**src/rtl/ddr_issue_scheduler_if.sv**
```systemverilog
// Bundle of decode-side, PHY-side and status signals for ddr_issue_scheduler.
// slave = scheduler side, master = environment side.
`ifndef DDR_UOP_WIDTH
`define DDR_UOP_WIDTH 16
`endif

interface ddr_issue_scheduler_if #(
  parameter int unsigned PKT_W      = `DDR_UOP_WIDTH * 4,
  parameter int unsigned FIFO_DEPTH = 8
);
  localparam int unsigned CNT_W = $clog2(FIFO_DEPTH + 1);

  logic             ddr_valid;
  logic [PKT_W-1:0] ddr_uop;
  logic             sleep_req;
  logic [26:0]      sleep_cycles;
  logic             phy_valid;
  logic [PKT_W-1:0] phy_uop;
  logic             phy_ready;
  logic             decode_stall;
  logic             sleep_busy;
  logic [CNT_W-1:0] fifo_count;
  logic             err_overflow;
  logic             err_sleep;

  modport slave (
    input  ddr_valid, ddr_uop, sleep_req, sleep_cycles, phy_ready,
    output phy_valid, phy_uop, decode_stall, sleep_busy, fifo_count,
           err_overflow, err_sleep
  );

  modport master (
    output ddr_valid, ddr_uop, sleep_req, sleep_cycles, phy_ready,
    input  phy_valid, phy_uop, decode_stall, sleep_busy, fifo_count,
           err_overflow, err_sleep
  );
endinterface

```
**src/rtl/ddr_issue_scheduler.sv**
```systemverilog
// In-order DDR packet FIFO with PHY valid/ready issue and SLEEP drain/idle sequencing.
// Optional statistics counters enabled by defining DDR_ISSUE_STAT_EN.
`ifndef DDR_UOP_WIDTH
`define DDR_UOP_WIDTH 16
`endif

module ddr_issue_scheduler #(
  parameter int unsigned FIFO_DEPTH   = 8,
  parameter int unsigned STALL_MARGIN = 2,
  parameter int unsigned PKT_W        = `DDR_UOP_WIDTH * 4
) (
  input  logic                  clk,
  input  logic                  rst_n,
  ddr_issue_scheduler_if.slave  bus
`ifdef DDR_ISSUE_STAT_EN
  ,
  output logic [32*4-1:0]       sched_stat
`endif
);

  localparam int unsigned PTR_W  = $clog2(FIFO_DEPTH);
  localparam int unsigned CNT_W  = $clog2(FIFO_DEPTH + 1);
  localparam int unsigned SLP_W  = 27;
  localparam int unsigned THRESH = FIFO_DEPTH - STALL_MARGIN;

  typedef enum logic [1:0] {
    IDLE  = 2'd0,
    DRAIN = 2'd1,
    SLEEP = 2'd2
  } state_t;

  state_t           state;
  logic [PKT_W-1:0] mem [FIFO_DEPTH];
  logic [PTR_W-1:0] wr_ptr;
  logic [PTR_W-1:0] rd_ptr;
  logic [CNT_W-1:0] count;
  logic [CNT_W-1:0] drain_cnt;
  logic [SLP_W-1:0] sleep_cnt;
  logic             ovf_q;
  logic             err_sleep_q;

  logic             empty;
  logic             full;
  logic             deq;
  logic             enq;
  logic             drop;
  logic [CNT_W-1:0] drain_calc;

  assign empty = (count == '0);
  assign full  = (count == CNT_W'(FIFO_DEPTH));

  // Issue path: head of registered storage, suppressed while the PHY bus idles.
  assign bus.phy_valid = !empty && (state != SLEEP);
  assign bus.phy_uop   = empty ? '0 : mem[rd_ptr];

  assign deq  = bus.phy_valid && bus.phy_ready;
  assign enq  = bus.ddr_valid && (!full || deq);
  assign drop = bus.ddr_valid && full && !deq;

  // Packets older than the SLEEP request; a same-cycle enqueue is younger.
  assign drain_calc = count - CNT_W'(deq);

  assign bus.fifo_count   = count;
  assign bus.sleep_busy   = (state != IDLE);
  assign bus.err_overflow = ovf_q;
  assign bus.err_sleep    = err_sleep_q;
  assign bus.decode_stall = (count >= CNT_W'(THRESH)) ||
                            ((state == DRAIN) && (count >= CNT_W'(THRESH)));

  always_ff @(posedge clk) begin
    if (enq) begin
      mem[wr_ptr] <= bus.ddr_uop;
    end
  end

  // Pointers, occupancy and overflow flag.
  always_ff @(posedge clk or negedge rst_n) begin
    if (!rst_n) begin
      wr_ptr <= '0;
      rd_ptr <= '0;
      count  <= '0;
      ovf_q  <= 1'b0;
    end else begin
      if (enq) begin
        wr_ptr <= wr_ptr + PTR_W'(1);
      end
      if (deq) begin
        rd_ptr <= rd_ptr + PTR_W'(1);
      end
      count <= count + CNT_W'(enq) - CNT_W'(deq);
      if (drop) begin
        ovf_q <= 1'b1;
      end
    end
  end

  // SLEEP sequencer: drain older packets, then hold the PHY bus idle.
  always_ff @(posedge clk or negedge rst_n) begin
    if (!rst_n) begin
      state       <= IDLE;
      drain_cnt   <= '0;
      sleep_cnt   <= '0;
      err_sleep_q <= 1'b0;
    end else begin
      if (bus.sleep_req && (state != IDLE)) begin
        err_sleep_q <= 1'b1;
      end
      case (state)
        IDLE: begin
          if (bus.sleep_req) begin
            drain_cnt <= drain_calc;
            sleep_cnt <= bus.sleep_cycles;
            if (drain_calc != '0) begin
              state <= DRAIN;
            end else if (bus.sleep_cycles != '0) begin
              state <= SLEEP;
            end
          end
        end
        DRAIN: begin
          if (deq) begin
            drain_cnt <= drain_cnt - CNT_W'(1);
            if (drain_cnt == CNT_W'(1)) begin
              state <= (sleep_cnt != '0) ? SLEEP : IDLE;
            end
          end
        end
        SLEEP: begin
          sleep_cnt <= sleep_cnt - SLP_W'(1);
          if (sleep_cnt <= SLP_W'(1)) begin
            state <= IDLE;
          end
        end
        default: state <= IDLE;
      endcase
    end
  end

`ifdef DDR_ISSUE_STAT_EN
  logic [31:0] issued_pkts;
  logic [31:0] phy_stall_cyc;
  logic [31:0] drain_cyc;
  logic [31:0] sleep_cyc;

  // Free-running event counters, cleared only by reset.
  always_ff @(posedge clk or negedge rst_n) begin
    if (!rst_n) begin
      issued_pkts   <= '0;
      phy_stall_cyc <= '0;
      drain_cyc     <= '0;
      sleep_cyc     <= '0;
    end else begin
      if (deq) begin
        issued_pkts <= issued_pkts + 32'd1;
      end
      if (bus.phy_valid && !bus.phy_ready) begin
        phy_stall_cyc <= phy_stall_cyc + 32'd1;
      end
      if (state == DRAIN) begin
        drain_cyc <= drain_cyc + 32'd1;
      end
      if (state == SLEEP) begin
        sleep_cyc <= sleep_cyc + 32'd1;
      end
    end
  end

  assign sched_stat = {sleep_cyc, drain_cyc, phy_stall_cyc, issued_pkts};
`endif

endmodule

```
**src/flat_wrapper.sv**
```systemverilog
// flat-port wrapper written by rule: the top's interface ports become plain ports
module ddr_issue_scheduler_flat 
#(
  parameter int unsigned FIFO_DEPTH   = 8,
  parameter int unsigned STALL_MARGIN = 2,
  parameter int unsigned PKT_W        = `DDR_UOP_WIDTH * 4
)
  (clk, rst_n, bus_ddr_valid, bus_ddr_uop, bus_sleep_req, bus_sleep_cycles, bus_phy_ready, bus_phy_valid, bus_phy_uop, bus_decode_stall, bus_sleep_busy, bus_fifo_count, bus_err_overflow, bus_err_sleep);
  ddr_issue_scheduler_if #(.PKT_W(PKT_W), .FIFO_DEPTH(FIFO_DEPTH)) bus_i ();
  input  logic clk;
  input  logic rst_n;
  input wire logic [$bits(bus_i.ddr_valid)-1:0] bus_ddr_valid;
  input wire logic [$bits(bus_i.ddr_uop)-1:0] bus_ddr_uop;
  input wire logic [$bits(bus_i.sleep_req)-1:0] bus_sleep_req;
  input wire logic [$bits(bus_i.sleep_cycles)-1:0] bus_sleep_cycles;
  input wire logic [$bits(bus_i.phy_ready)-1:0] bus_phy_ready;
  output wire logic [$bits(bus_i.phy_valid)-1:0] bus_phy_valid;
  output wire logic [$bits(bus_i.phy_uop)-1:0] bus_phy_uop;
  output wire logic [$bits(bus_i.decode_stall)-1:0] bus_decode_stall;
  output wire logic [$bits(bus_i.sleep_busy)-1:0] bus_sleep_busy;
  output wire logic [$bits(bus_i.fifo_count)-1:0] bus_fifo_count;
  output wire logic [$bits(bus_i.err_overflow)-1:0] bus_err_overflow;
  output wire logic [$bits(bus_i.err_sleep)-1:0] bus_err_sleep;
  assign bus_i.ddr_valid = bus_ddr_valid;
  assign bus_i.ddr_uop = bus_ddr_uop;
  assign bus_i.sleep_req = bus_sleep_req;
  assign bus_i.sleep_cycles = bus_sleep_cycles;
  assign bus_i.phy_ready = bus_phy_ready;
  assign bus_phy_valid = bus_i.phy_valid;
  assign bus_phy_uop = bus_i.phy_uop;
  assign bus_decode_stall = bus_i.decode_stall;
  assign bus_sleep_busy = bus_i.sleep_busy;
  assign bus_fifo_count = bus_i.fifo_count;
  assign bus_err_overflow = bus_i.err_overflow;
  assign bus_err_sleep = bus_i.err_sleep;
  ddr_issue_scheduler #(.FIFO_DEPTH(FIFO_DEPTH), .STALL_MARGIN(STALL_MARGIN), .PKT_W(PKT_W)) u_core (.clk(clk), .rst_n(rst_n), .bus(bus_i));
endmodule
```
**config.mk**
```make
export PLATFORM = asap7
export DESIGN_NAME = ddr_issue_scheduler_flat
export DESIGN_NICKNAME = d
export VERILOG_FILES = /design/src/rtl/ddr_issue_scheduler_if.sv /design/src/rtl/ddr_issue_scheduler.sv /design/src/flat_wrapper.sv
export SDC_FILE = /design/constraint.sdc
export NUM_CORES = 1
export LEC_CHECK = 0
export ABC_AREA = 1
export ABC_CLOCK_PERIOD_IN_PS = 290
export BUFFER_PORTS_ARGS = -buffer_cell BUFx2_ASAP7_75t_R
export CAP_MARGIN = 20
export CORE_ASPECT_RATIO = 0.75
export CORE_UTILIZATION = 30
export CORNER = BC
export CTS_CLUSTER_SIZE = 28
export DETAILED_ROUTE_END_ITERATION = 8
export MAX_ROUTING_LAYER = M5
export PLACE_DENSITY_LB_ADDON = 0.15
export SYNTH_ARGS = -nofsm -noshare
export SYNTH_HDL_FRONTEND = slang
export SYNTH_SLANG_ARGS = --single-unit
```
**constraint.sdc**
```tcl
# times in ps, capacitances in fF
create_clock -name clk -period 290 [get_ports clk]
set_input_delay 29 -clock clk [delete_from_list [all_inputs] [get_ports clk]]
set_output_delay 29 -clock clk [all_outputs]
set_load 0.5 [all_outputs]
```
# Word-level counts from Yosys, hierarchy flattened
# Memories as Yosys holds them, arrays and structs flattened.
# Cells that the tools add are included.
# classes
muxes	16
eq_ne	10
add_sub_neg	7
magnitude_cmp	2
n_reduce_logical	23
# op_table
op	n
two-way mux 64 bit	1
one-hot mux 27 bit (2 select lines)	1
nonzero test 27 bit	2
less-or-equal comparator 27 x 1 -> 1 bit, second input constant	1
two-way mux 27 bit	1
subtractor 27 x 1 -> 27 bit, second input constant	1
two-way mux 2 bit	7
two-way mux 4 bit	2
one-hot mux 4 bit (2 select lines)	1
subtractor 4 x 1 -> 4 bit	2
logical AND 1 bit	7
adder 3 x 1 -> 3 bit, second input constant	2
inequality test 2 bit, second input constant	3
one-hot mux 2 bit (3 select lines)	1
nonzero test 2 bit	3
AND reduction 5 bit	1
adder 4 x 1 -> 4 bit	1
equality test 4 x 1 -> 1 bit, second input constant	1
equality test 4 bit, second input constant	1
greater-or-equal comparator 4 x 3 -> 1 bit, second input constant	1
logical NOT 4 bit	1
inequality test 2 x 1 -> 1 bit, second input constant	2
nonzero test 4 bit	1
subtractor 4 x 1 -> 4 bit, second input constant	1
other kinds (9)	13
# word_totals
reg_bits	45
mem_count	1
output_inout_bits	73
ramBits	512
in_bits	96
wordCells	67
# memory_table
name	depth	word_bits	read_ports	rd_clocked_by_memory_dff	write_ports	line_no	text
u_core.mem	8	64	1	0	1	ddr_issue_scheduler.sv:33	logic [PKT_W-1:0] mem [FIFO_DEPTH];

# Logic depth before layout (Yosys ltp)
# Gate-level depths: netlist of run 1.
# logic_depth
depth_word	9
mapped_depth	13
ltp_nobuf	12

# Worst setup path before layout of run 1
# No wires, ideal clock.
# synth_path
path_kind	register -> register
startpoint	register u_core.count[1], in the netlist u_core.bus.fifo_count[1]
endpoint	register u_core.count[3], in the netlist u_core.bus.fifo_count[3]
setup_ps	14.7
n_path_buf	0
stages_incl_launch_ff	12
t_required_ps	275.3
arrival_ps	244.3
path_slack_ps	31.0
synth_period_minus_slack_ps	259.0
cell_sequence	DFFASRHQNx1 NAND2x2 OAI21x1 INVx3 NAND2x2 INVx1 NAND2x1 INVx1 FAx1 NOR2x1 AO21x1 XOR2x2
# synth_between
elab_chain_len	8
elab_cells_between_ends	10
classes_between	add/sub (2); eq/ne (1); reduce/logical (7)
# synth_lines
item	line_no	text
start, declared	ddr_issue_scheduler.sv:36	logic [CNT_W-1:0] count;
start signal, assigned	ddr_issue_scheduler.sv:90	count <= count + CNT_W'(enq) - CNT_W'(deq);
logical NOT 4 bit *	ddr_issue_scheduler.sv:49	assign empty = (count == '0);
logical NOT 1 bit *	ddr_issue_scheduler.sv:53	assign bus.phy_valid = !empty && (state != SLEEP);
logical AND 1 bit *	ddr_issue_scheduler.sv:53	
via bus_phy_valid	flat_wrapper.sv:17	output wire logic [$bits(bus_i.phy_valid)-1:0] bus_phy_valid;
logical AND 1 bit *	ddr_issue_scheduler.sv:56	assign deq = bus.phy_valid && bus.phy_ready;
logical OR 1 bit	ddr_issue_scheduler.sv:57	assign enq = bus.ddr_valid && (!full || deq);
logical AND 1 bit	ddr_issue_scheduler.sv:57	
adder 4 x 1 -> 4 bit	ddr_issue_scheduler.sv:90	
subtractor 4 x 1 -> 4 bit *	ddr_issue_scheduler.sv:90	
# Mark *: on every way through the listed nets, which the timed path passes. The rest lies on a longest branch.
# A chain may end at the register's enable or synchronous reset.

# Final worst setup path of run 1
# layout_path
startpoint	register u_core.rd_ptr[0]
endpoint	output bus_phy_uop[6]
# layout_between
elab_chain_len	2
# layout_lines
item	line_no	text
start, declared	ddr_issue_scheduler.sv:35	logic [PTR_W-1:0] rd_ptr;
start signal, assigned	ddr_issue_scheduler.sv:88	rd_ptr <= rd_ptr + PTR_W'(1);
memory (8 x 64 bit)	-	
two-way mux 64 bit	ddr_issue_scheduler.sv:54	assign bus.phy_uop = empty ? '0 : mem[rd_ptr];
end, declared	flat_wrapper.sv:18	output wire logic [$bits(bus_i.phy_uop)-1:0] bus_phy_uop;
# Every way passes these cells.

==> impl_metrics.tcl, run 1 <==
set metrics [dict create \
    hold_path_end "u_core.mem[7][59]$_DFFE_PP_" \
    num_io_pins 169 \
    drive_gt1_frac 0.317 \
    ant_nets 0 \
    routedWlPerCell_um 2.75 \
    clk_latency_ps 80 \
    drt_iter0_drc 467 \
    syn_avg_cell_area_um2 0.134 \
    grt_pass1_wl_um 15600 \
    slew_violations 0 \
    h-tree-depth 1 \
    cts-root-buf "BUFx8" \
    die_w_um 44.3 \
    nFillCells 6436 \
    yosys-top-cells-count "531 x AOI21x1, 512 x DFFHQNx1, 346 x NOR2x1" \
    fmax_ghz 3.16 \
    p_sw_frac 0.366 \
    rsz0062_at_grt "yes" \
    rows 117 \
    drt-total-wl_um 10700 \
    post-route-drc-count 0 \
    portBuffers 168 \
    grt_pass1_vias 26900 \
    gp_congestion 0.584 \
    cts_tree "built" \
    finalWorstSetupSlack_ps -26.3 \
    yosys_warnings 1 \
    p_switching_mw 6.28 \
    die_h_um 33.7 \
    synthArstFlopShare 0.0808 \
    cpPeakStageDelay_ps 47 \
    p_leak_nw 272 \
    max_slew_margin 0.465 \
    synth_flop_cell "DFFHQNx1" \
    violations "setup timing" \
    via_per_inst 7.43 \
    grt_start_max_net_pins 64 \
    critical_path.endpoint_type "primary output" \
    clk_pin_slew_ps 18 \
    slowest_stage "DFFASRHQNx1" \
    skew_ps 8.68 \
    nets 3671 \
    hp-class "in2reg" \
    numClockSinks 557 \
    tightest_slew_ps 171 \
    p_comb_frac 0.495 \
    yosys.area.top_type_share 0.371 \
    yosysTopAreaCell "DFFHQNx1" \
    yosysUniqueCellTypes 36 \
    start_kind "flip-flop" \
    place_area_um2 416 \
    synth_area_leaders "DFFHQNx1 37%, AOI21x1 15%, NOR2x1 7.5%" \
    drv_cap 0 \
    hold_viol 0 \
    final_area_um2 474 \
    ir_drop_v 0.0115 \
    powerDensity_mw_per_mm2 36200 \
    p_int_mw 10.9 \
    multi_input_area_um2 197 \
    dr.pass1.iters 5 \
    gr-total-overflow 0 \
    reg2reg_to "u_core.mem[1][43]$_DFFE_PP_" \
    path_max_fanout 7 \
    setup_viol 64 \
    critPathKind "reg2out" \
    reg2reg_slack_ps 6 \
    dp_worst_setup_slack_ps 2.76 \
    cts_max_path_buffers 3 \
    dp_hpwl_um 6630 \
    via_count 28900 \
    synth_seq_cells 557 \
    r2r_cells 13 \
    netlist_instances 3001 \
    clockPowerShare 0.137 \
    arrival_ps 287 \
    regArea_um2 166 \
    cts_buffers 30 \
    synth.most_common_cell "AOI21x1" \
    syn_to_final_growth_pct 17.7 \
    ys_seq_area_frac 0.413 \
    rr_startpoint "u_core.bus.fifo_count[3]$_DFF_PN0_" \
    syn_area_um2 402 \
    track_usage 0.107 \
    fin_util 0.355 \
    die-area_mm2 0.00149 \
    core_mm2 0.00133 \
    fin_crit_ps 316 \
    hold_depth 6 \
    status "finished with violations" \
    crit_chain "BUFx3, INVx5, NOR2x2, BUFx6f, BUFx12f, AO221x1, OA21x2, OA21x2, BUFx3" \
    critPathRequiredTime_ps 261 \
    hp-start "bus_ddr_uop[59]" \
    start_util 0.302 \
    fin_crit_sh 1.09 \
    seq_power_share 0.368 \
    num_antenna_cells 0 \
]
final cells by class:
cell class,count,share of cell area
multi-input combinational,1837,0.415
sequential,557,0.351
timing repair buffer,787,0.153
inverter,316,0.0297
clock buffer,46,0.0268
tap,293,0.0180
tie,45,0.00416
clock inverter,8,0.00252
routing by layer:
layer,vias to the layer above,global-route usage,wire length [um]
M2,16500,0.208,4760
M1,11100,-,-
M4,164,0.0152,661
M3,1135,0.165,5060
M5,0,0.0113,218
M6,0,-,0
M7,-,-,0
registers in the layout, indices dropped and copies added (netlist names):
| register | cells |
|---|---|
| u_core.bus.err_overflow | 1 |
| u_core.mem | 512 |
| u_core.wr_ptr | 3 |
| u_core.drain_cnt | 4 |
| u_core.bus.err_sleep | 1 |
| u_core.state | 2 |
| u_core.sleep_cnt | 27 |
| u_core.bus.fifo_count | 4 |
| u_core.rd_ptr | 3 |
critical path: cells and delay by family (launching register included):
| family | cells | cell delay (ps) |
|---|---|---|
| AOI/OAI and AO/OA | 3 | 55 |
| buffers and inverters | 5 | 77 |
| DFF | 1 | 47 |
| and+or+nand+nor | 1 | 18 |
what timing repair did:
item / 4_1_cts / 5_1_grt
setup buffers: 25 / 30
setup endpoints to repair: 70 / 99
endpoints found under the hold margin: 593 / 0
resized for setup: 113 / 49
gates cloned: 16 / 10
pin swaps: 67 / 39
hold buffers: 410 / 0
logic make-up after synthesis:
kind of cell,Yosys count,synth area share
compound gates,1134,0.314
xor+xnor,14,0.00558
fa+ha+maj,1,0.000507
buf+inv,607,0.100
flops,557,0.413
other cells,1,0.000109
simple gates,687,0.167
worst max-delay path by stage:
stage	start	to	slack, ps	cells after the start
5_1_grt	u_core.rd_ptr[0]$_DFFE_PN0P_	bus_phy_uop[32]	-39	9
4_1_cts	u_core.rd_ptr[0]$_DFFE_PN0P_	bus_phy_uop[8]	-24	9
2_1_floorplan	u_core.bus.fifo_count[1]$_DFF_PN0_	u_core.bus.fifo_count[3]$_DFF_PN0_	31	11
3_5_place_dp	u_core.bus.fifo_count[1]$_DFF_PN0_	u_core.mem[7][44]$_DFFE_PP_	3	11
3_3_place_gp	u_core.bus.fifo_count[1]$_DFF_PN0_	u_core.mem[7][44]$_DFFE_PP_	7	11
6_report	u_core.rd_ptr[0]$_DFFE_PN0P_	bus_phy_uop[6]	-26	9
power groups by stage:
| stage | Combinational, mW | Sequential, mW | Clock (mW) |
|---|---|---|---|
| 5_1_grt | 8.94 | 6.40 | 2.47 |
| 3_3_place_gp | 7.36 | 6.43 | 0 |
| 3_5_place_dp | 7.40 | 6.45 | 0 |
| 6_report | 8.49 | 6.32 | 2.36 |
| 2_1_floorplan | 5.98 | 6.33 | 0 |
| 4_1_cts | 8.28 | 6.33 | 2.39 |
cell usage in the layout, fill, tap and decap left out, drive strengths merged, types with 11 or more instances in the layout:
| cell | count |
|---|---|
| BUF | 833 |
| DFFHQN | 512 |
| INV | 322 |
| OAI21 | 31 |
| NOR2 | 449 |
| DFFASRHQN | 45 |
| AO221 | 128 |
| AND3 | 139 |
| AO21 | 283 |
| OA21 | 140 |
| TIEHI | 45 |
| XOR2 | 11 |
| NAND2 | 77 |
| AOI21 | 531 |
through the flow:
stage	TNS, ps	total power [mW]	hold WS (ps)	std cells
floorplan	0	12.3	12.1	3045
global placement	0	13.8	35.1	3347
detailed placement	0	13.8	35.5	3347
CTS	-1222	17.0	0.0291	3851
global route	-2159	17.8	2.99	3889
finish	-1312	17.2	4.94	3889
No activity file was read; power rests on OpenSTA's default activity.
==> inputs of run 2 (changes only) <==
- ABC_CLOCK_PERIOD_IN_PS: 290 -> 280
- CORE_ASPECT_RATIO: 0.75 -> 2
- clock period: 290 -> 280 ps (I/O delays scaled with it)
==> run 2 against run 1 <==
Net effect: the run still ends with setup timing unresolved; non-clock buffer count fell by 90; clock skew decreased by 0.87 ps; total power up 4.1%.
==> impl_metrics.tcl, run 2 (synthesis gave the netlist of run 1 again) <==
set metrics [dict create \
    status "finished with violations" \
    violations "setup timing" \
    drt_iter0_drc 610 \
    p_int_mw 11.4 \
    p_leak_nw 269 \
    clk_pin_slew_ps 22 \
    grt_pass1_vias 26400 \
    layout.cells.most_common_list "531 x AOI21x1, 512 x DFFHQNx1, 429 x BUFx2" \
    wl_m4_um 548 \
    rows 191 \
    top_layer "M5" \
    drive_gt1_frac 0.298 \
    cts_max_path_buffers 3 \
    ir_drop_v 0.0114 \
    tightest_slew_ps 141 \
    hp-class "in2reg" \
    seq_power_share 0.366 \
    layout_commonest_cell "AOI21x1" \
    cts-root-buf "BUFx16f" \
    drv_cap 0 \
    power_mw 17.9 \
    nFillCells 6531 \
    arrival_ps 271 \
    clockPowerShare 0.145 \
    drt-total-wl_um 11300 \
    start_kind "flip-flop" \
    core_mm2 0.00133 \
    gr-total-overflow 0 \
    wl_m3_um 6580 \
    clk_latency_ps 72 \
    routedWlPerCell_um 2.85 \
    post-route-drc-count 0 \
    fmax_ghz 3.35 \
    nets 3578 \
    p_switching_mw 6.50 \
    numClockSinks 557 \
    path_max_fanout 7 \
    place_inst 3560 \
    rsz0062_at_grt "yes" \
    dp_hpwl_um 7430 \
    p_comb_frac 0.488 \
    max_slew_margin 0.561 \
    via_per_inst 7.11 \
    die_w_um 27.9 \
    critical_path.endpoint_type "primary output" \
    grt_start_max_net_pins 66 \
    setup_viol 64 \
    cts_buffers 27 \
    critPathRequiredTime_ps 252 \
    h-tree-depth 1 \
    dr.pass1.iters 4 \
    top_regs "u_core.mem x512, u_core.sleep_cnt x27" \
    powerDensity_mw_per_mm2 37800 \
    gp_congestion 0.594 \
    slew_violations 0 \
    portBuffers 168 \
    num_io_pins 169 \
    die_h_um 53.8 \
    start_util 0.302 \
    fin_crit_ps 299 \
    hold_viol 0 \
    fin_crit_sh 1.07 \
    syn_to_final_growth_pct 17.5 \
    via_count 28300 \
    fin_cells 3979 \
    finalWorstSetupSlack_ps -18.8 \
    p_sw_frac 0.364 \
    m2_length_um 4010 \
    skew_ps 7.82 \
    track_usage 0.115 \
    num_antenna_cells 0 \
    grt_pass1_wl_um 16200 \
    largest_reg_flops 512 \
    cts_tree "built" \
    die-area_mm2 0.00150 \
    top_register "u_core.mem" \
    critPathKind "reg2out" \
    ant_nets 0 \
]
## run 2: changes by cell type in the layout (fill, tap and decap cells not counted), sizes merged
cell	previous run	this run
BUF	833	740
CKINVDC	2	0
NAND2	77	78
NOR2	449	448
## run 2: critical path, cell delays in order (launching register included)
cell         delay [ps]
DFFASRHQNx1          43
BUFx6f               18
NOR2x2               15
BUFx6f               17
BUFx12f              13
BUFx16f              17
AO221x1              23
OA21x2               17
OA21x2               14
BUFx3                13
## run 2: worst paths after layout
check	from	end	slack (ps)	depth (start not counted)
max	u_core.rd_ptr[0]$_DFFE_PN0P_	bus_phy_uop[61]	-19	9
min	bus_ddr_uop[54]	u_core.mem[3][54]$_DFFE_PP_	5	5
max reg2reg	u_core.bus.fifo_count[2]$_DFF_PN0_	u_core.mem[1][39]$_DFFE_PP_	9	12
min reg2reg	u_core.mem[4][62]$_DFFE_PP_	u_core.mem[4][62]$_DFFE_PP_	35	1
max in group asynchronous	rst_n	u_core.bus.err_overflow$_DFFE_PN0P_	206	5
min in group asynchronous	rst_n	u_core.sleep_cnt[9]$_DFFE_PN0P_	10	4
## run 2: power by group through the flow
stage	Clock [mW]	Sequential (mW)	Combinational, mW
after floorplan	0	6.56	6.19
after global placement	0	6.67	7.82
after detailed placement	0	6.69	7.86
after CTS	2.63	6.56	8.53
after global routing	2.71	6.62	9.16
final	2.60	6.55	8.73
## run 2: what timing repair did
item / in CTS / in global routing
endpoints found under the setup margin: 64 / 160
endpoints found under the hold margin: 590 / 0
resized for setup: 89 / 50
setup buffers: 10 / 33
pin swaps: 31 / 33
hold buffers: 312 / 0
gates cloned: 10 / 6
## run 2: area by class of cell
type	instances	area (um2)	area share
Multi-Input combinational cell	1837	196	0.415
Sequential cell	557	166	0.352
Timing Repair Buffer	697	65.6	0.139
Clock buffer	43	14.1	0.0298
Inverter	316	14.0	0.0297
Tap cell	478	13.9	0.0295
Tie cell	45	1.97	0.00416
Clock inverter	6	0.569	0.00120
## run 2: metrics by stage
step	hold WS, ps	util	setup TNS (ps)	worst slack, ps	area (um2)
finish	4.81	0.354	-817	-18.8	473
global route	1.02	0.354	-1623	-31.2	473
CTS	0.133	0.350	-1218	-26.1	467
detailed placement	35.5	0.318	0	7.82	424
global placement	35.1	0.318	0	8.94	424
floorplan	11.1	-	0	21.0	404
## run 2: layer usage
metal / GRT usage / up-vias
M1: - / 10900
M2: 0.175 / 16200
M3: 0.219 / 1054
M4: 0.0109 / 112
M5: 0.0130 / 0
M6: - / 0
M7: - / -
==> inputs of run 3 (changes only) <==
- CORE_ASPECT_RATIO: 2 -> default
==> run 3 against run 2 <==
Net effect: the run still ends with setup timing unresolved; non-clock buffer count grew 56; clock skew shrank 0.68 ps; maximum frequency shrank 2.5%.
==> impl_metrics.tcl, run 3 (synthesis gave the netlist of run 1 again) <==
set metrics [dict create \
    hold_path_end "u_core.mem[0][9]$_DFFE_PP_" \
    clk_pin_slew_ps 14 \
    critPathRequiredTime_ps 252 \
    nFillCells 6286 \
    seq_power_share 0.367 \
    ant_nets 0 \
    reg2reg_to "u_core.mem[0][5]$_DFFE_PP_" \
    via_per_inst 7.44 \
    grt_pass1_vias 26300 \
    skew_ps 7.14 \
    finalWorstSetupSlack_ps -26.6 \
    clk_latency_ps 74 \
    reg2reg_slack_ps 2 \
    startpoint "u_core.rd_ptr[1]$_DFFE_PN0P_" \
    drt-total-wl_um 11100 \
    nets 3640 \
    p_leak_nw 284 \
    arrival_ps 279 \
    layout_commonest_cell "AOI21x1" \
    critical_path.endpoint_type "primary output" \
    hp-start "bus_ddr_uop[9]" \
    rsz0062_at_grt "yes" \
    h-tree-depth 2 \
    num_antenna_cells 0 \
    hold_viol 0 \
    ir_drop_v 0.0108 \
    top_register "u_core.mem" \
    critPathKind "reg2out" \
    tightest_slew_ps 120 \
    layout.cells.most_common_list "531 x AOI21x1, 512 x DFFHQNx1, 448 x BUFx2" \
    rr_startpoint "u_core.bus.fifo_count[1]$_DFF_PN0_" \
    max_slew_margin 0.626 \
    violations "setup timing" \
    num_io_pins 169 \
    r2r_cells 15 \
    drt_iter0_drc 507 \
    die-area_mm2 0.00149 \
    die_w_um 38.6 \
    p_comb_frac 0.489 \
    track_usage 0.110 \
    dp_hpwl_um 6540 \
    routedWlPerCell_um 2.85 \
    fin_crit_ps 307 \
    core_mm2 0.00133 \
    syn_to_final_growth_pct 18.6 \
    power_mw 17.9 \
    hold_depth 5 \
    post-route-drc-count 0 \
    finalSetupTns_ps -1211 \
    regArea_um2 166 \
    setup_viol 64 \
    place_inst 3396 \
    fin_crit_sh 1.10 \
    grt_pass1_wl_um 15700 \
    gr-total-overflow 0 \
    dr.pass1.iters 4 \
    rows 135 \
    gp_congestion 0.584 \
    top_regs "u_core.mem x512, u_core.sleep_cnt x27" \
    drv_cap 0 \
    via_count 29000 \
    wl_m4_um 739 \
    drive_gt1_frac 0.316 \
    holdWs_ps 6.19 \
    cts_tree "built" \
    powerDensity_mw_per_mm2 37400 \
    place_area_um2 418 \
    die_h_um 38.6 \
    start_util 0.302 \
    dp_worst_setup_slack_ps 4.73 \
    p_sw_frac 0.368 \
    p_int_mw 11.3 \
    p_switching_mw 6.57 \
    hp-class "in2reg" \
    wl_m3_um 5400 \
    path_max_fanout 40 \
    numClockSinks 557 \
    fin_util 0.358 \
    slew_violations 0 \
    start_kind "flip-flop" \
    final_area_um2 477 \
    m2_length_um 4780 \
    cts_buffers 34 \
    largest_reg_flops 512 \
    portBuffers 168 \
    fin_cells 3906 \
    grt_start_max_net_pins 66 \
    cts_max_path_buffers 3 \
    cts-root-buf "BUFx8" \
    multi_input_area_um2 197 \
    fmax_ghz 3.26 \
    status "finished with violations" \
    clockPowerShare 0.144 \
]
[run 3: power by group through the flow]
stage / Combinational, mW / Clock (mW) / Sequential [mW]
3_5_place_dp: 7.69 / 0 / 6.68
6_report: 8.72 / 2.57 / 6.55
5_1_grt: 9.18 / 2.70 / 6.63
3_3_place_gp: 7.64 / 0 / 6.66
4_1_cts: 8.48 / 2.61 / 6.56
2_1_floorplan: 6.19 / 0 / 6.56
[run 3: metal layers]
metal / share of wire / global-route usage
M7: 0 / -
M3: 0.49 / 0.174
M2: 0.43 / 0.208
M5: 0.019 / 0.0117
M4: 0.066 / 0.0160
M6: 0 / -
[run 3: area by class of cell]
class                           instances  share of cell area
Multi-Input combinational cell       1836               0.413
Tie cell                               45             0.00412
Sequential cell                       557               0.349
Clock buffer                           50              0.0282
Timing Repair Buffer                  753               0.152
Clock inverter                         11             0.00431
Inverter                              316              0.0293
Tap cell                              338              0.0206
[run 3: worst max-delay path, cell delays in order, from the launching register on]
cell and delay (ps):
DFFASRHQNx1 49, INVx2 14, BUFx6f 19, AO21x1 31, AOI21x1 9, OA21x2 19
OA21x2 17, BUFx3 12
[run 3: what timing repair did]
item / in CTS / in global routing
endpoints found under the hold margin: 592 / 0
setup buffers: 20 / 78
pin swaps: 42 / 43
resized for setup: 122 / 64
cloned: 12 / 16
hold buffers: 329 / 0
endpoints found under the setup margin: 71 / 228
[run 3: worst max-delay path by stage]
stage | to | slack [ps] | cells after the start
after floorplan | u_core.bus.fifo_count[3]$_DFF_PN0_ | 21 | 11
after global placement | u_core.mem[7][17]$_DFFE_PP_ | 9 | 11
after detailed placement | u_core.mem[7][22]$_DFFE_PP_ | 5 | 10
after CTS | bus_phy_uop[61] | -30 | 9
after global routing | bus_phy_uop[63] | -43 | 7
final | bus_phy_uop[63] | -27 | 7
